==> config.mk <==
export PLATFORM = asap7
export DESIGN_NAME = sid_mixer
export DESIGN_NICKNAME = d
export VERILOG_FILES = /design/src/rtl/sid_mixer_pkg.sv /design/src/rtl/sid_mixer_regs.sv /design/src/rtl/sid_mixer.sv
export SDC_FILE = /design/constraint.sdc
export NUM_CORES = 1
export LEC_CHECK = 0
export BUFFER_PORTS_ARGS = -buffer_cell BUFx4_ASAP7_75t_R
export CAP_MARGIN = 0
export CORE_MARGIN = 0.5
export CORE_UTILIZATION = 45
export CORNER = BC
export DETAILED_ROUTE_END_ITERATION = 7
export GPL_ROUTABILITY_DRIVEN = 0
export PLACE_DENSITY_LB_ADDON = 0.08
export SLEW_MARGIN = 20
export SYNTH_ARGS = -nofsm -noshare
export SYNTH_HDL_FRONTEND = slang
export SYNTH_HIERARCHICAL = 1
export SYNTH_MINIMUM_KEEP_SIZE = 0
export SYNTH_SLANG_ARGS = --single-unit
==> constraint.sdc <==
# times in ps, capacitances in fF
create_clock -name clk -period 680 [get_ports clk]
set_clock_uncertainty 5 [all_clocks]
set_input_delay 68 -clock clk [delete_from_list [all_inputs] [get_ports clk]]
set_output_delay 68 -clock clk [all_outputs]
set_load 2 [all_outputs]
==> src/rtl/sid_mixer_pkg.sv <==
// Shared constants, sequence state encoding and saturation helper for the SID mixer.
package sid_pkg;

    localparam logic [4:0] SID_ADDR_ROUTE   = 5'h17;
    localparam logic [4:0] SID_ADDR_MODEVOL = 5'h18;

    // Positions within the 4-bit mode field (register 0x18 bits 7:4).
    localparam int MODE_LP   = 0;
    localparam int MODE_BP   = 1;
    localparam int MODE_HP   = 2;
    localparam int MODE_3OFF = 3;

    typedef enum logic [3:0] {
        ST_IDLE = 4'd0,
        ST_ACC0 = 4'd1,
        ST_ACC1 = 4'd2,
        ST_ACC2 = 4'd3,
        ST_ACC3 = 4'd4,
        ST_FILT = 4'd5,
        ST_SAT  = 4'd6,
        ST_VOL0 = 4'd7,
        ST_VOL1 = 4'd8,
        ST_VOL2 = 4'd9,
        ST_VOL3 = 4'd10,
        ST_OUT  = 4'd11
    } state_t;

    function automatic logic [15:0] sat16(input logic signed [23:0] x);
        logic [15:0] r;
        if (x > 24'sd32767) begin
            r = 16'h7FFF;
        end else if (x < -24'sd32768) begin
            r = 16'h8000;
        end else begin
            r = x[15:0];
        end
        return r;
    endfunction

endpackage

==> src/rtl/sid_mixer_regs.sv <==
// Register decode for route/mode/volume and the per-sequence snapshot of
// registers and audio inputs taken when a sequence starts.
module sid_mixer_regs
    import sid_pkg::*;
(
    input  logic             clk,
    input  logic             rst_n_i,
    input  logic             start_i,
    input  logic             we_i,
    input  logic [4:0]       addr_i,
    input  logic [7:0]       data_i,
    input  logic [15:0]      v1_i,
    input  logic [15:0]      v2_i,
    input  logic [15:0]      v3_i,
    input  logic [15:0]      ext_i,
    input  logic [15:0]      lp_i,
    input  logic [15:0]      bp_i,
    input  logic [15:0]      hp_i,
    output logic [3:0]       route_o,
    output logic [3:0]       mode_o,
    output logic [3:0]       vol_o,
    output logic [3:0][15:0] src_o,
    output logic [2:0][15:0] filt_o
);

    logic [3:0]       route_q;
    logic [3:0]       mode_q;
    logic [3:0]       vol_q;
    logic [3:0]       snap_route_q;
    logic [3:0]       snap_mode_q;
    logic [3:0]       snap_vol_q;
    logic [3:0][15:0] snap_src_q;
    logic [2:0][15:0] snap_filt_q;

    // Live register writes plus the snapshot the datapath works from.
    always_ff @(posedge clk) begin
        if (!rst_n_i) begin
            route_q      <= 4'd0;
            mode_q       <= 4'd0;
            vol_q        <= 4'd0;
            snap_route_q <= 4'd0;
            snap_mode_q  <= 4'd0;
            snap_vol_q   <= 4'd0;
            snap_src_q   <= {4{16'd0}};
            snap_filt_q  <= {3{16'd0}};
        end else begin
            if (we_i) begin
                case (addr_i)
                    SID_ADDR_ROUTE:   route_q <= data_i[3:0];
                    SID_ADDR_MODEVOL: begin
                        mode_q <= data_i[7:4];
                        vol_q  <= data_i[3:0];
                    end
                    default: ;
                endcase
            end
            // Snapshot sees the pre-write values when a write shares the start edge.
            if (start_i) begin
                snap_route_q <= route_q;
                snap_mode_q  <= mode_q;
                snap_vol_q   <= vol_q;
                snap_src_q   <= {ext_i, v3_i, v2_i, v1_i};
                snap_filt_q  <= {hp_i, bp_i, lp_i};
            end
        end
    end

    assign route_o = snap_route_q;
    assign mode_o  = snap_mode_q;
    assign vol_o   = snap_vol_q;
    assign src_o   = snap_src_q;
    assign filt_o  = snap_filt_q;

endmodule

==> src/rtl/sid_mixer.sv <==
// SID output mixer: builds the filter input and the volume-scaled final mix over
// an 11-cycle sequence. Define SID_MIXER_DIGI_EN to add the volume DC step to oMix.
module sid_mixer
    import sid_pkg::*;
#(
    parameter int unsigned FILT_SHIFT = 1,
    parameter int unsigned MIX_SHIFT  = 0
) (
    input  logic               clk,
    input  logic               rstN,
    input  logic               clkEn,
    input  logic signed [15:0] iV1,
    input  logic signed [15:0] iV2,
    input  logic signed [15:0] iV3,
    input  logic signed [15:0] iExt,
    input  logic signed [15:0] iLP,
    input  logic signed [15:0] iBP,
    input  logic signed [15:0] iHP,
    input  logic               iWE,
    input  logic [4:0]         iAddr,
    input  logic [7:0]         iData,
    output logic signed [15:0] oFilterIn,
    output logic signed [15:0] oMix,
    output logic               oValid
);

    state_t             state_q;
    logic signed [17:0] acc_f_q;
    logic signed [18:0] acc_d_q;
    logic signed [15:0] mix_sat_q;
    logic signed [20:0] prod_q;
    logic [15:0]        filt_q;
    logic [15:0]        mix_q;
    logic               valid_q;

    logic               start_s;
    logic [3:0]         snap_route_s;
    logic [3:0]         snap_mode_s;
    logic [3:0]         snap_vol_s;
    logic [3:0][15:0]   snap_src_s;
    logic [2:0][15:0]   snap_filt_s;

    logic [15:0]        src_s;
    logic               route_bit_s;
    logic               gate_s;
    logic signed [17:0] acc_f_d;
    logic signed [18:0] acc_d_d;
    logic signed [18:0] filt_sum_s;
    logic signed [20:0] mix_ext_s;
    logic signed [20:0] addend_s;
    logic signed [17:0] filt_shift_s;
    logic signed [18:0] mix_shift_s;
    logic signed [20:0] prod_shift_s;
    logic signed [23:0] out_s;

    assign start_s = (state_q == ST_IDLE) && clkEn;

    sid_mixer_regs u_regs (
        .clk     (clk),
        .rst_n_i (rstN),
        .start_i (start_s),
        .we_i    (iWE),
        .addr_i  (iAddr),
        .data_i  (iData),
        .v1_i    (iV1),
        .v2_i    (iV2),
        .v3_i    (iV3),
        .ext_i   (iExt),
        .lp_i    (iLP),
        .bp_i    (iBP),
        .hp_i    (iHP),
        .route_o (snap_route_s),
        .mode_o  (snap_mode_s),
        .vol_o   (snap_vol_s),
        .src_o   (snap_src_s),
        .filt_o  (snap_filt_s)
    );

    // Per-state operand selection for the accumulate and shift-add steps.
    always_comb begin
        src_s       = 16'd0;
        route_bit_s = 1'b0;
        gate_s      = 1'b0;
        addend_s    = 21'sd0;
        mix_ext_s   = {{5{mix_sat_q[15]}}, mix_sat_q};
        case (state_q)
            ST_ACC0: begin src_s = snap_src_s[0]; route_bit_s = snap_route_s[0]; gate_s = 1'b1; end
            ST_ACC1: begin src_s = snap_src_s[1]; route_bit_s = snap_route_s[1]; gate_s = 1'b1; end
            ST_ACC2: begin
                src_s       = snap_src_s[2];
                route_bit_s = snap_route_s[2];
                gate_s      = ~snap_mode_s[MODE_3OFF];
            end
            ST_ACC3: begin src_s = snap_src_s[3]; route_bit_s = snap_route_s[3]; gate_s = 1'b1; end
            ST_VOL0: addend_s = snap_vol_s[0] ? mix_ext_s          : 21'sd0;
            ST_VOL1: addend_s = snap_vol_s[1] ? (mix_ext_s <<< 1)  : 21'sd0;
            ST_VOL2: addend_s = snap_vol_s[2] ? (mix_ext_s <<< 2)  : 21'sd0;
            ST_VOL3: addend_s = snap_vol_s[3] ? (mix_ext_s <<< 3)  : 21'sd0;
            default: ;
        endcase
    end

    // Accumulator next values, filter-output sum and output scaling.
    always_comb begin
        acc_f_d = acc_f_q;
        acc_d_d = acc_d_q;
        if (route_bit_s) begin
            acc_f_d = acc_f_q + {{2{src_s[15]}}, src_s};
        end else if (gate_s) begin
            acc_d_d = acc_d_q + {{3{src_s[15]}}, src_s};
        end else begin
            acc_d_d = acc_d_q;
        end
        filt_sum_s = (snap_mode_s[MODE_LP] ? {{3{snap_filt_s[0][15]}}, snap_filt_s[0]} : 19'sd0)
                   + (snap_mode_s[MODE_BP] ? {{3{snap_filt_s[1][15]}}, snap_filt_s[1]} : 19'sd0)
                   + (snap_mode_s[MODE_HP] ? {{3{snap_filt_s[2][15]}}, snap_filt_s[2]} : 19'sd0);
        filt_shift_s = acc_f_q >>> FILT_SHIFT;
        mix_shift_s  = acc_d_q >>> MIX_SHIFT;
        prod_shift_s = prod_q >>> 3'd4;
`ifdef SID_MIXER_DIGI_EN
        out_s = {{3{prod_shift_s[20]}}, prod_shift_s} + {12'd0, snap_vol_s, 8'd0};
`else
        out_s = {{3{prod_shift_s[20]}}, prod_shift_s};
`endif
    end

    // Sequencer and registered outputs.
    always_ff @(posedge clk) begin
        if (!rstN) begin
            state_q   <= ST_IDLE;
            acc_f_q   <= 18'sd0;
            acc_d_q   <= 19'sd0;
            mix_sat_q <= 16'sd0;
            prod_q    <= 21'sd0;
            filt_q    <= 16'd0;
            mix_q     <= 16'd0;
            valid_q   <= 1'b0;
        end else begin
            valid_q <= 1'b0;
            case (state_q)
                ST_IDLE: begin
                    if (clkEn) begin
                        acc_f_q <= 18'sd0;
                        acc_d_q <= 19'sd0;
                        state_q <= ST_ACC0;
                    end
                end
                ST_ACC0: begin acc_f_q <= acc_f_d; acc_d_q <= acc_d_d; state_q <= ST_ACC1; end
                ST_ACC1: begin acc_f_q <= acc_f_d; acc_d_q <= acc_d_d; state_q <= ST_ACC2; end
                ST_ACC2: begin acc_f_q <= acc_f_d; acc_d_q <= acc_d_d; state_q <= ST_ACC3; end
                ST_ACC3: begin acc_f_q <= acc_f_d; acc_d_q <= acc_d_d; state_q <= ST_FILT; end
                ST_FILT: begin
                    acc_d_q <= acc_d_q + filt_sum_s;
                    filt_q  <= sat16({{6{filt_shift_s[17]}}, filt_shift_s});
                    state_q <= ST_SAT;
                end
                ST_SAT: begin
                    mix_sat_q <= sat16({{5{mix_shift_s[18]}}, mix_shift_s});
                    prod_q    <= 21'sd0;
                    state_q   <= ST_VOL0;
                end
                ST_VOL0: begin prod_q <= prod_q + addend_s; state_q <= ST_VOL1; end
                ST_VOL1: begin prod_q <= prod_q + addend_s; state_q <= ST_VOL2; end
                ST_VOL2: begin prod_q <= prod_q + addend_s; state_q <= ST_VOL3; end
                ST_VOL3: begin prod_q <= prod_q + addend_s; state_q <= ST_OUT;  end
                ST_OUT: begin
                    mix_q   <= sat16(out_s);
                    valid_q <= 1'b1;
                    state_q <= ST_IDLE;
                end
                default: state_q <= ST_IDLE;
            endcase
        end
    end

    assign oFilterIn = filt_q;
    assign oMix      = mix_q;
    assign oValid    = valid_q;

endmodule

After elaboration in Yosys (flattened, before gate mapping)
Cells that the tools add are included.
Widths: inputs -> output; s select.
{"block": "totals", "ramBits": 0, "elab_cells": 91, "n_memories": 0, "ff_bits": 247, "out_inout_bits": 33, "input_bits": 129, "rom_bits": 0, "latch_bits": 0}
{"block": "classes", "n_reduce_logical": 12, "muxes": 28, "n_div": 0, "n_shift": 0, "order_cmp": 6, "n_eq_ne": 17, "n_addsub": 6, "bitwise": 1, "mul": 0}
{"cell": "$mux 19", "count": 6}
{"cell": "$mux 16", "count": 6}
{"cell": "$mux 21", "count": 4}
{"cell": "$pmux 21 s4", "count": 1}
{"cell": "$add 19x19->19", "count": 4}
{"cell": "$pmux 16 s4", "count": 1}
{"cell": "$pmux 19 s3", "count": 1}
{"cell": "$pmux 4 s11", "count": 1}
{"cell": "$pmux 21 s2", "count": 1}
{"cell": "$mux 18", "count": 2}
{"cell": "$pmux 18 s2", "count": 1}
{"cell": "$gt 17x16->1 const B", "count": 2}
{"cell": "$lt 17x16->1 const B", "count": 2}
{"cell": "$add 21x21->21", "count": 1}
{"cell": "$gt 19x16->1 const B", "count": 1}
{"cell": "$lt 19x16->1 const B", "count": 1}
{"cell": "$add 18x18->18", "count": 1}
{"cell": "$eq 4x3->1 const B", "count": 4}
{"cell": "$eq 4x4->1 const B", "count": 4}
{"cell": "$eq 5x5->1 const B", "count": 2}
{"cell": "$eq 4x2->1 const B", "count": 2}
{"cell": "$reduce_or 4->1", "count": 2}
{"cell": "$eq 4x1->1 const B", "count": 1}
{"cell": "$logic_not 4->1", "count": 1}
{"cell": "14 further kinds", "count": 18}

Depth between registers and ports, before layout
Gate-level depths: netlist of the first run.
{"block": "logic_depth", "ltp_word": 6, "mapped_depth": 21, "ltp_nobuf": 19}

Cells and area by module
Netlist of the first run, hierarchy kept.
{"mod": "sid_mixer", "area_each_um2": 168.734, "seq_area_each_um2": 32.368, "n_inst": 1, "cells_each": 1399}
{"mod": "sid_mixer_regs", "area_each_um2": 84.141, "seq_area_each_um2": 39.658, "n_inst": 1, "cells_each": 712}

Worst setup path before layout of the first run
OpenSTA, ideal clock, no wires.
{"block": "synth_timing", "path_kind": "register -> register", "startpoint": "register u_regs.snap_mode_q[1] (netlist: u_regs/mode_o[1])", "endpoint": "register acc_d_q[17]", "setup_ps": 15.4, "t_arrival_ps": 497.7, "stages_incl_launch_ff": 22, "path_buffers": 2, "required_ps": 659.6, "setup_slack_ps": 161.9, "synth_period_minus_slack_ps": 518.1, "cell_sequence": "DFFHQNx1 INVx1 BUFx2 BUFx2 NAND2x1 FAx1 FAx1 OR2x2 INVx1 FAx1 MAJx2 OA221x2 OA21x2 MAJx2 AO211x2 AND4x1 OR3x1 OA21x2 MAJx2 MAJx2 NOR2x1 AO221x1"}
{"block": "synth_between", "elab_chain_cells": 5}
{"element": "from (decl)", "line_no": "sid_mixer_regs.sv:30", "rtl": "logic [3:0] snap_mode_q;"}
{"element": "from (signal assigned)", "line_no": "sid_mixer_regs.sv:60", "rtl": "snap_mode_q <= mode_q;"}
{"element": "$mux 19", "line_no": "sid_mixer.sv:115", "rtl": "+ (snap_mode_s[MODE_BP] ? {{3{snap_filt_s[1][15]}}, snap_filt_s[1]} : 19'sd0)"}
{"element": "$add 19x19->19", "line_no": "sid_mixer.sv:115"}
{"element": "$add 19x19->19", "line_no": "sid_mixer.sv:116", "rtl": "+ (snap_mode_s[MODE_HP] ? {{3{snap_filt_s[2][15]}}, snap_filt_s[2]} : 19'sd0);"}
{"element": "$add 19x19->19", "line_no": "sid_mixer.sv:153", "rtl": "acc_d_q <= acc_d_q + filt_sum_s;"}
{"element": "$pmux 19 s3", "line_no": "sid_mixer.sv:140", "rtl": "case (state_q)"}
{"element": "to (signal assigned)", "line_no": "sid_mixer.sv:153"}
{"element": "to (decl)", "line_no": "sid_mixer.sv:29", "rtl": "logic signed [18:0] acc_d_q;"}
Every way passes these cells.
A chain may end at the register's enable or synchronous reset.

Worst setup path in the final report of the first run
Ends and elaborated chain as after synthesis.

==> results of run 1 <==
## worst max-delay path by stage
| stage | start | to | slack (ps) | depth (start not counted) |
|---|---|---|---|---|
| global placement | u_regs/mode_o[1] | acc_d_q[17] | 140 | 19 |
| floorplan | u_regs/mode_o[1] | acc_d_q[17] | 162 | 21 |
| CTS | u_regs/mode_o[1] | acc_d_q[17] | 138 | 19 |
| global route | u_regs/mode_o[1] | acc_d_q[17] | 116 | 19 |
| detailed placement | u_regs/mode_o[1] | acc_d_q[17] | 136 | 19 |
| finish | u_regs/mode_o[1] | acc_d_q[17] | 138 | 19 |
## worst register-to-register path, stage delays in order (launching register included)
cell      delay (ps)
DFFHQNx1          36
INVx1             46
NAND2x1           35
FAx1              57
FAx1              63
OR2x2             25
INVx1              9
FAx1              20
MAJx2             30
OA221x2           24
OA21x2            19
MAJx2             22
AO211x2           20
AND4x1            13
OR3x1             24
OA21x2            21
MAJx2             21
MAJx2             21
NOR2x1             8
AO221x1           14
## kinds of logic after synthesis
group | Yosys count | synth area share
AOI/OAI and AO/OA | 500 | 0.2340
buffers and inverters | 529 | 0.1145
adders and majority gates | 107 | 0.06648
and+or+nand+nor | 608 | 0.2240
DFF | 247 | 0.2848
xor gates and xnor gates | 120 | 0.07622
## routing by layer
metal | routed length [um] | global-route usage | vias to the layer above | share of wire
M7 | 0 | 0 | - | 0
M4 | 345 | 0.01836 | 104 | 0.064
M2 | 2382 | 0.2680 | 9962 | 0.44
M5 | 98 | 0.01495 | 0 | 0.018
M3 | 2585 | 0.2051 | 830 | 0.48
M1 | - | - | 7145 | -
M6 | 0 | 0 | 0 | 0
## registers in the layout, indices dropped and copies added, names as in the netlist
signal / cells
u_regs/src_o: 64
u_regs/filt_o: 48
prod_q: 21
acc_d_q: 19
acc_f_q: 18
mix_sat_q: 16
oFilterIn: 16
oMix: 16
state_q: 4
u_regs/mode_o: 4
u_regs/mode_q: 4
u_regs/route_o: 4
u_regs/route_q: 4
u_regs/vol_o: 4
u_regs/vol_q: 4
oValid: 1
## cell type report
cell class / count / area share
Inverter: 386 / 0.06262
Clock inverter: 6 / 0.002800
Clock buffer: 22 / 0.02213
Tap cell: 174 / 0.01874
Timing Repair Buffer: 171 / 0.06629
Sequential cell: 247 / 0.2660
Multi-Input combinational cell: 1335 / 0.5614
## cells in the mapped netlist, types with 3 or more instances
cell / n
OR4x1: 38
NAND3x1: 9
BUFx2: 115
OR2x2: 55
XOR2x2: 33
AO221x1: 25
MAJx2: 69
AOI21x1: 8
AOI211x1: 3
OA31x2: 4
OA22x2: 5
AO21x1: 81
AND4x1: 30
OAI22x1: 7
INVx1: 383
OA21x2: 66
AND3x1: 59
NAND2x1: 214
DFFHQNx1: 247
AO32x1: 11
AO211x2: 4
BUFx6f: 16
AND2x2: 72
OA221x2: 5
OAI21x1: 38
AOI221x1: 11
AO33x2: 3
AND5x1: 11
FAx1: 38
OA211x2: 219
OR5x1: 29
AO22x1: 6
NOR2x1: 29
OR3x1: 51
XNOR2x2: 85
BUFx3: 9
## stage by stage
stage | cells | total power [mW] | hold slack [ps] | util | area, sq um
final | 2341 | 1.586 | 28.01 | 0.4874 | 270.8
after global routing | 2341 | 1.630 | 23.81 | 0.4874 | 270.8
after CTS | 2339 | 1.594 | 23.58 | 0.4862 | 270.1
after detailed placement | 2311 | 1.140 | 34.55 | 0.4740 | 263.4
after global placement | 2311 | 1.137 | 34.61 | 0.4740 | 263.4
after floorplan | 2111 | 1.082 | 31.92 | - | 252.9
## power by group through the flow
stage                     Clock (mW)  Combinational, mW  Sequential [mW]
after CTS                      0.470              0.473            0.650
after detailed placement           0              0.472            0.667
after floorplan                    0              0.427            0.656
after global routing           0.486              0.492            0.652
after global placement             0              0.470            0.667
final                          0.464              0.473            0.650
==> key figures, run 1 <==
Run status
  • Outcome: finished clean

Worst setup path
  • Slowest library cell on the worst path: FAx1
  • Delay-heaviest family, CP: adder cells
  • Reg2reg path depth: 19
  • WP data required: 733 ps
  • Critical R2R Launch: u_regs/mode_o[1]
  • Most Frequent Cell on Critical Path: MAJx2
  • Crit. End Element: flip-flop
  • R2r setup slk: 138 ps
  • Worst path max stage delay: 63 ps
  • Worst setup SP type: flip-flop
  • Reg2Reg Capture Point: acc_d_q[17]
  • Kind of critical path: reg2reg
  • Sequence of cells on the critical path: INVx1, NAND2x1, FAx1, FAx1, OR2x2, INVx1, FAx1, MAJx2, OA221x2, OA21x2, MAJx2, AO211x2, AND4x1, OR3x1, OA21x2, MAJx2, MAJx2, NOR2x1, AO221x1
  • Crit path DAT: 594 ps
  • CP bufs+invs: 2
  • Critical path peak fanout: 17

Synthesis
  • Register area share after synthesis: 0.2848
  • Mapped Area: 252.9 sq um
  • Yosys reg bits: 247
  • Area contributors post-synth: DFFHQNx1 28%, OA211x2 10%, NAND2x1 7.4%, INVx1 6.6%, XNOR2x2 5.4%
  • Yosys top cell by area: DFFHQNx1
  • Net Count, Synth: 2278
  • Synth Instances: 2111
  • Primary FF master, synth: DFFHQNx1
  • Synth warnings: 33
  • Yosys top cell area share: 0.2848
  • Synthesized area per cell: 0.1198 sq um
  • Synth async-reset ratio: 0
  • Yosys cell types: 52

Clock network
  • CTS Buf Count: 16
  • Post-CTS Hold Buffers: 0
  • CTS sink cnt: 247
  • CTS tree: built
  • Root Buffer: BUFx8
  • Clock tree buffer depth: 3
  • Latest clock arrival within the worst-skew pair: 66 ps
  • Clk slew on worst S/H paths: 13 ps
  • PostCTS Resize Cnt: 0
  • Max H-tree Level: 1
  • Post-CTS Setup Bufs: 0

Power
  • Sequential share of power: 0.410
  • Pleak: 189.6 nW
  • P_sw: 0.4891 mW
  • PwrDens: 5858 nW/um^2
  • Combinational share of power: 0.298
  • Peak supply drop: 0.002131 V
  • Pint: 1.097 mW
  • Clock power frac: 0.292
  • Sw Share: 0.3084

Timing
  • Final Hold Vio Count: 0
  • Setup TNS: 0 ps
  • Unrepaired setup endpoints after global routing: false
  • Fmax: 1846 MHz
  • Max-slew violations: 0
  • Worst setup margin: 138.4 ps
  • Minimum clock period after layout: 541.6 ps
  • Slew @ Worst Pin: 188.1 ps
  • Max transition margin: 0.4121
  • Period utilisation layout: 0.7964
  • # setup viols final: 0

Global routing
  • Largest net degree at the start of global routing: 147
  • Gr ovfl total: 0
  • Vias in the first global route: 16000
  • First-pass GRT wire length: 8341 um
  • Overall routing resource usage: 0.1041

Layout
  • Most frequent cells in the layout: 383 x INVx1, 247 x DFFHQNx1, 219 x OA211x2, 214 x NAND2x1, 161 x BUFx4
  • Inserted Diodes: 0
  • # nets final: 2324
  • Filler Cell Count: 2892
  • Commonest non-fill, non-tap cell in the layout: INVx1
  • FF/Latch Area: 72.03 sq um
  • Share of layout cells above drive strength 1: 0.3858
  • Area Growth Syn to Fin: 7.074%
  • Area occupied by multi-input gates: 152.0 sq um

Worst hold path
  • Hold worst-path end: u_regs/mode_q[1]
  • Hold depth: 3
  • Worst hold start: iAddr[0]
  • Worst min path class: in2reg

Routing
  • Wire per inst: 2.311 um
  • Initial DRC count: 515
  • Final wirelength: 5411 um
  • DRT Pass-1 Iters: 4
  • DRC errors left: 0
  • Final ANT Viol Nets: 0
  • DR vias: 18040
  • Vias/cell: 7.707

Job
  • Max-cap violations: 0

Placement
  • Pre-CTS WS: 136.1 ps
  • Sum of net half-perimeters after detailed placement: 4128 um
  • Port bufs: 161

Floorplanning
  • Die X-Extent: 24.71 um
  • Full die area: 610.3 sq um
  • Row Count: 87
  • CORE AREA: 555.6 sq um
  • Initial Utilization: 0.4552
  • Die H: 24.71 um
  • IO Count: 162
Note: power is estimated with default switching activity, not from simulation.
==> run 2, diff against run 1 <==
--- a/config.mk
+++ b/config.mk
@@ -5,6 +5,7 @@
 export SDC_FILE = /design/constraint.sdc
 export NUM_CORES = 1
 export LEC_CHECK = 0
+export ABC_AREA = 1
 export BUFFER_PORTS_ARGS = -buffer_cell BUFx4_ASAP7_75t_R
 export CAP_MARGIN = 0
 export CORE_MARGIN = 0.5
==> constraint.sdc (replaced) <==
# times in ps, capacitances in fF
create_clock -name clk -period 500 [get_ports clk]
set_clock_uncertainty 5 [all_clocks]
set_input_delay 50 -clock clk [delete_from_list [all_inputs] [get_ports clk]]
set_output_delay 50 -clock clk [all_outputs]
set_load 2 [all_outputs]
==> run 2 against run 1 <==
  * Setup slack worse by 76 ps
  * Critical endpoint is now acc_d_q[13]
  * Largest power group unchanged
  * Synthesized area is 3.0% higher
  * Clock power is 33% higher
  * Largest cell class unchanged
==> key figures, run 2 <==
Run status
  • Outcome: finished clean

Routing
  • Wire per inst: 2.162 um
  • Final wirelength: 5741 um
  • Initial DRC count: 318
  • DRC errors left: 0
  • DRT Pass-1 Iters: 4
  • DR vias: 18590
  • Final ANT Viol Nets: 0
  • Vias/cell: 7.000

Timing
  • Setup TNS: 0 ps
  • Fmax: 2284 MHz
  • Max transition margin: 0.4613
  • Unrepaired setup endpoints after global routing: false
  • Period utilisation layout: 0.8758
  • Slew @ Worst Pin: 172.4 ps
  • Final Hold Vio Count: 0
  • Max-slew violations: 0
  • # setup viols final: 0
  • Minimum clock period after layout: 437.9 ps
  • Min Hold Slack: 6.364 ps

Clock network
  • Root Buffer: BUFx8
  • CTS Buf Count: 16
  • CTS sink cnt: 247
  • Max H-tree Level: 1
  • Clock tree buffer depth: 3
  • Post-CTS Setup Bufs: 0
  • Latest clock arrival within the worst-skew pair: 69 ps
  • CTS tree: built
  • Clk slew on worst S/H paths: 15 ps

Layout
  • Commonest non-fill, non-tap cell in the layout: INVx1
  • Largest register FFs: 64
  • Share of layout cells above drive strength 1: 0.3423
  • Area Growth Syn to Fin: 11.77%
  • Most frequent cells in the layout: 418 x INVx1, 270 x OA21x2, 247 x DFFHQNx1, 212 x NAND2x1, 166 x AOI21x1
  • FF/Latch Area: 72.03 sq um
  • Area occupied by multi-input gates: 159.7 sq um
  • Filler Cell Count: 3101
  • Design area: 291.0 sq um
  • # nets final: 2637
  • Inserted Diodes: 0

Power
  • Pleak: 193.9 nW
  • PwrDens: 7581 nW/um^2
  • Peak supply drop: 0.003157 V

Synthesis
  • Register area share after synthesis: 0.2766
  • Area contributors post-synth: DFFHQNx1 28%, OA21x2 11%, AOI21x1 7.4%, NAND2x1 7.1%, INVx1 7.0%
  • Synth async-reset ratio: 0
  • Synth cell count leaders: 419 x INVx1, 270 x OA21x2, 247 x DFFHQNx1
  • Count leader, synth: INVx1
  • Synthesized area per cell: 0.1160 sq um
  • Synth Instances: 2244
  • Synth warnings: 33
  • Yosys top cell by area: DFFHQNx1
  • Yosys reg bits: 247
  • Yosys top cell area share: 0.2766
  • Net Count, Synth: 2411
  • Mapped Area: 260.4 sq um
  • Primary FF master, synth: DFFHQNx1
  • Yosys cell types: 46

Worst setup path
  • Critical path peak fanout: 12
  • Kind of critical path: reg2reg
  • WP data required: 549 ps
  • Crit path DAT: 487 ps
  • Reg2reg path depth: 21
  • R2r setup slk: 62 ps
  • Crit. End Element: flip-flop
  • Worst setup SP type: flip-flop

Floorplanning
  • IO Count: 162
  • Row Count: 88
  • Initial Utilization: 0.4571
  • CORE AREA: 569.7 sq um
  • Full die area: 627.7 sq um
  • Die X-Extent: 25.05 um
  • Die H: 25.05 um

Global routing
  • Overall routing resource usage: 0.1114
  • Grt M3 use: 0.2336
  • Vias in the first global route: 17470
  • Gr ovfl total: 0
  • First-pass GRT wire length: 8982 um
  • Largest net degree at the start of global routing: 124
  • GR M2 Demand/Resource: 0.2765
  • M4 Usage GRT: 0.01370
  • Most Used Layer, Global Route: M2

Placement
  • Port bufs: 161
  • Sum of net half-perimeters after detailed placement: 4454 um
  • Area after DPL: 275.3 sq um

Worst hold path
  • Worst min path class: in2reg
  • Hold depth: 3

Job
  • Max-cap violations: 0
[run 2: worst max-delay path, stage by stage (launching register included)]
cell and delay (ps):
DFFHQNx1 36, INVx1 17, BUFx3 28, AND2x2 24
FAx1 27, INVx1 12, FAx1 51, INVx1 24
FAx1 24, OR2x2 23, NAND3x1 10, NAND2x1 11
INVx1 9, AOI21x1 9, INVx1 14, AND3x1 25
NOR2x1 12, INVx1 7, AO21x1 14, XOR2x2 24
AOI21x1 8, AOI21x1 10
[run 2: worst paths after layout]
path	from	to
worst max-delay path	u_regs/mode_o[1]	acc_d_q[13]
worst min-delay path	iV2[7]	u_regs/src_o[23]
worst max register to register	u_regs/mode_o[1]	acc_d_q[13]
worst min register to register	u_regs/route_q[3]	u_regs/route_q[3]
[run 2: metrics by stage]
step,util,setup slack [ps],power [mW],instances
2_1_floorplan,-,55.19,1.489,2244
3_3_place_gp,0.4833,65.63,1.586,2506
3_5_place_dp,0.4833,63.24,1.587,2506
4_1_cts,0.5097,61.50,2.212,2654
5_1_grt,0.5109,38.64,2.272,2656
6_report,0.5109,62.10,2.206,2656
[run 2: cell type report]
type                            instances  share of cell area
Timing Repair Buffer                  307             0.09654
Clock buffer                           23             0.01974
Multi-Input combinational cell       1458              0.5486
Inverter                              440             0.06804
Sequential cell                       247              0.2475
Tap cell                              176             0.01764
Clock inverter                          5            0.001954
[run 2: cells by family after synthesis]
| family | count (synthesis) | share of synthesized area |
|---|---|---|
| AND/OR/NAND/NOR | 552 | 0.2080 |
| XOR/XNOR | 63 | 0.03892 |
| buffers and inverters | 539 | 0.1103 |
| flip-flops | 247 | 0.2766 |
| adder cells (fa/ha/maj) | 49 | 0.03533 |
| AO/OA/AOI/OAI | 794 | 0.3308 |
[run 2: repair_timing]
action,CTS,global route
endpoints found under the hold margin,120,0
hold buffers,120,0
gates resized for setup,0,0
[run 2: per-layer routing]
layer	part of all wire	wire, um	vias up
M6	0	0	2
M7	0.00035	2	-
M2	0.43	2464	10250
M5	0.020	116	2
M3	0.50	2878	633
M1	-	-	7586
M4	0.048	278	116
[run 2: report_power, final]
| part | internal (mW) | switching (mW) | total (mW) |
|---|---|---|---|
| combinational | 0.321 | 0.392 | 0.713 |
| clock | 0.325 | 0.293 | 0.617 |
| sequential | 0.837 | 0.0389 | 0.876 |
| total | 1.48 | 0.724 | 2.21 |
==> run 3, diff against run 2 <==
--- a/config.mk
+++ b/config.mk
@@ -13,10 +13,8 @@
 export CORNER = BC
 export DETAILED_ROUTE_END_ITERATION = 7
 export GPL_ROUTABILITY_DRIVEN = 0
-export PLACE_DENSITY_LB_ADDON = 0.08
+export PLACE_DENSITY_LB_ADDON = 0.1
 export SLEW_MARGIN = 20
 export SYNTH_ARGS = -nofsm -noshare
 export SYNTH_HDL_FRONTEND = slang
-export SYNTH_HIERARCHICAL = 1
-export SYNTH_MINIMUM_KEEP_SIZE = 0
 export SYNTH_SLANG_ARGS = --single-unit
==> run 3 against run 2 <==
  * Clock power grew 4.2%
  * Total power decreased by 3.1%
  * Routed wire length increased by 1.8%
  * Sequential cell count unchanged
  * First-iteration DRC count grew 1.6%
  * Sequential power increased by 0.6%
  * Synthesized area is 1.5% lower
  * Combinational power is 14% lower
  * Maximum frequency down 2.5%
  * Register-to-register slack got worse by 11 ps
  * Global-route usage rose by 0.25 points
==> key figures, run 3 <==
Worst setup path
  • Worst path max stage delay: 69 ps
  • Crit. Startpoint: u_regs.mode_o[1]
  • CP bufs+invs: 4
  • Sequence of cells on the critical path: INVx1, NAND2x1, FAx1, FAx1, INVx1, FAx1, INVx1, AO221x1, NAND2x1, INVx1, NAND3x1, NAND2x1, AND3x1, OA21x2, NOR2x1, XNOR2x2, AOI21x1, AOI21x1
  • Slowest library cell on the worst path: FAx1
  • R2r setup slk: 51 ps
  • Crit path DAT: 499 ps
  • WP data required: 550 ps
  • Critical path peak fanout: 5
  • Reg2reg path depth: 18
  • Delay-heaviest family, CP: adder cells
  • Reg2Reg Capture Point: acc_d_q[15]
  • Kind of critical path: reg2reg
  • Most Frequent Cell on Critical Path: INVx1
  • Critical R2R Launch: u_regs.mode_o[1]
  • Crit path depth: 18
  • Crit. End Element: flip-flop
  • CP endpoint: acc_d_q[15]
  • Worst setup SP type: flip-flop

Routing
  • DRC errors left: 0
  • DR vias: 18520
  • M4 Wirelength: 374 um
  • DRT M2 WL: 2467 um
  • Wire per inst: 2.397 um
  • Final ANT Viol Nets: 0
  • Initial DRC count: 323
  • Routed wl M3: 2908 um
  • Final wirelength: 5846 um
  • Vias/cell: 7.595
  • DRT Pass-1 Iters: 4

Placement
  • Port bufs: 161
  • Pre-CTS WS: 51.33 ps
  • Placed Instances: 2402
  • Sum of net half-perimeters after detailed placement: 4576 um

Synthesis
  • Register area share after synthesis: 0.2809
  • Mapped Area: 256.4 sq um
  • Synth cell count leaders: 300 x INVx1, 247 x DFFHQNx1, 218 x NOR2x1
  • Xor-xnor portion of the synthesized cell area: 0.04885
  • Yosys top cell area share: 0.2809
  • Yosys top cell by area: DFFHQNx1
  • Synth Instances: 2162
  • Yosys reg bits: 247
  • Count leader, synth: INVx1
  • Synthesized area per cell: 0.1186 sq um
  • Synth async-reset ratio: 0
  • Yosys cell types: 45
  • Largest family of logic cells by synthesized area: compound AO/OA/AOI/OAI gates
  • Adder-cell area share of the yosys netlist: 0.03253
  • Primary FF master, synth: DFFHQNx1
  • Post-synthesis simple-gate area fraction: 0.2656
  • Area contributors post-synth: DFFHQNx1 28%, NOR2x1 7.4%, AO21x1 6.9%, NAND2x1 6.9%, AOI21x1 6.1%
  • Compound-cell area share of the yosys netlist: 0.2804
  • Net Count, Synth: 2328
  • Synth warnings: 1

Timing
  • Slew @ Worst Pin: 193.9 ps
  • Max-slew violations: 0
  • # setup viols final: 0
  • Unrepaired setup endpoints after global routing: false
  • Max transition margin: 0.3940
  • Final Hold Vio Count: 0
  • Fmax: 2226 MHz
  • Worst setup margin: 50.72 ps
  • Setup TNS: 0 ps
  • Minimum clock period after layout: 449.3 ps
  • Period utilisation layout: 0.8986

Layout
  • Largest register FFs: 64
  • Most frequent cells in the layout: 299 x INVx1, 247 x DFFHQNx1, 218 x NOR2x1, 202 x AO21x1, 201 x NAND2x1
  • Commonest non-fill, non-tap cell in the layout: INVx1
  • Area Growth Syn to Fin: 8.684%
  • Post-Layout Cell Count: 2439
  • Share of layout cells above drive strength 1: 0.2691
  • Inserted Diodes: 0
  • Filler Cell Count: 2998
  • # nets final: 2419

Global routing
  • Vias in the first global route: 16750
  • First-pass GRT wire length: 9032 um
  • Gr ovfl total: 0
  • Overall routing resource usage: 0.1138
  • Largest net degree at the start of global routing: 107

Floorplanning
  • Die H: 24.87 um
  • Die X-Extent: 24.87 um
  • CORE AREA: 565.8 sq um
  • Row Count: 88
  • Full die area: 618.5 sq um
  • IO Count: 162
  • Initial Utilization: 0.4531

Clock network
  • CTS Buf Count: 16
  • Root Buffer: BUFx8
  • CTS tree: built
  • CTS sink cnt: 247
  • Max H-tree Level: 1
  • Latest clock arrival within the worst-skew pair: 68 ps
  • Clock tree buffer depth: 3
  • Clk slew on worst S/H paths: 16 ps
  • PostCTS Resize Cnt: 0

Worst hold path
  • Worst min path class: in2reg

Power
  • Peak supply drop: 0.002991 V
  • PwrDens: 7673 nW/um^2
  • Tot Pwr: 2.138 mW
  • Pleak: 183.7 nW

Job
  • Max-cap violations: 0

Run status
  • Outcome: finished clean
[run 3: worst min-delay path, stage by stage]
cell    delay, ps
BUFx4          15
AO21x1         14
AND2x2         14
[run 3: kinds of logic after synthesis]
logic type,Yosys count
flops,247
buf+inv,436
fa+ha+maj,43
compound gates,652
simple gates,706
xor+xnor,78
[run 3: layer usage]
layer | up-vias | GRT usage | share of wire
M7 | - | 0 | 0
M6 | 0 | 0 | 0
M5 | 0 | 0.01226 | 0.016
M4 | 111 | 0.02115 | 0.064
M3 | 763 | 0.2358 | 0.50
M2 | 10370 | 0.2814 | 0.42
M1 | 7283 | - | -
[run 3: where the power goes]
group	internal [mW]	switching (mW)
clock network	0.354	0.290
registers	0.826	0.0552
logic	0.268	0.346
[run 3: layout make-up]
type | count | area, sq um | share of cell area
sequential | 247 | 72.03 | 0.2585
inverter | 316 | 14.24 | 0.05112
clock buffer | 23 | 6.226 | 0.02234
multi-input combinational | 1479 | 160.9 | 0.5776
clock inverter | 5 | 0.6124 | 0.002198
timing repair buffer | 193 | 19.46 | 0.06985
tap | 176 | 5.132 | 0.01842
[run 3: stage by stage]
stage	util	hold WS [ps]	cell area (sq um)
after floorplan	-	39.39	256.4
after global placement	0.4788	40.44	270.9
after detailed placement	0.4788	40.60	270.9
after CTS	0.4919	3.128	278.3
after global routing	0.4925	4.333	278.7
final	0.4925	7.921	278.7
[run 3: worst min-delay path by stage]
stage	from	endpoint	depth (start not counted)
2_1_floorplan	oFilterIn[10]	oFilterIn[10]	2
4_1_cts	iHP[6]	u_regs.filt_o[38]	3
6_report	iHP[2]	u_regs.filt_o[34]	3
3_3_place_gp	oMix[14]	oMix[14]	2
5_1_grt	iV1[10]	u_regs.src_o[10]	3
3_5_place_dp	oMix[11]	oMix[11]	2
[run 3: repair_timing]
action                    in CTS  in global routing
hold buffers                   8                  0
setup buffers                  0                  0
hold endpoints to repair      12                  0
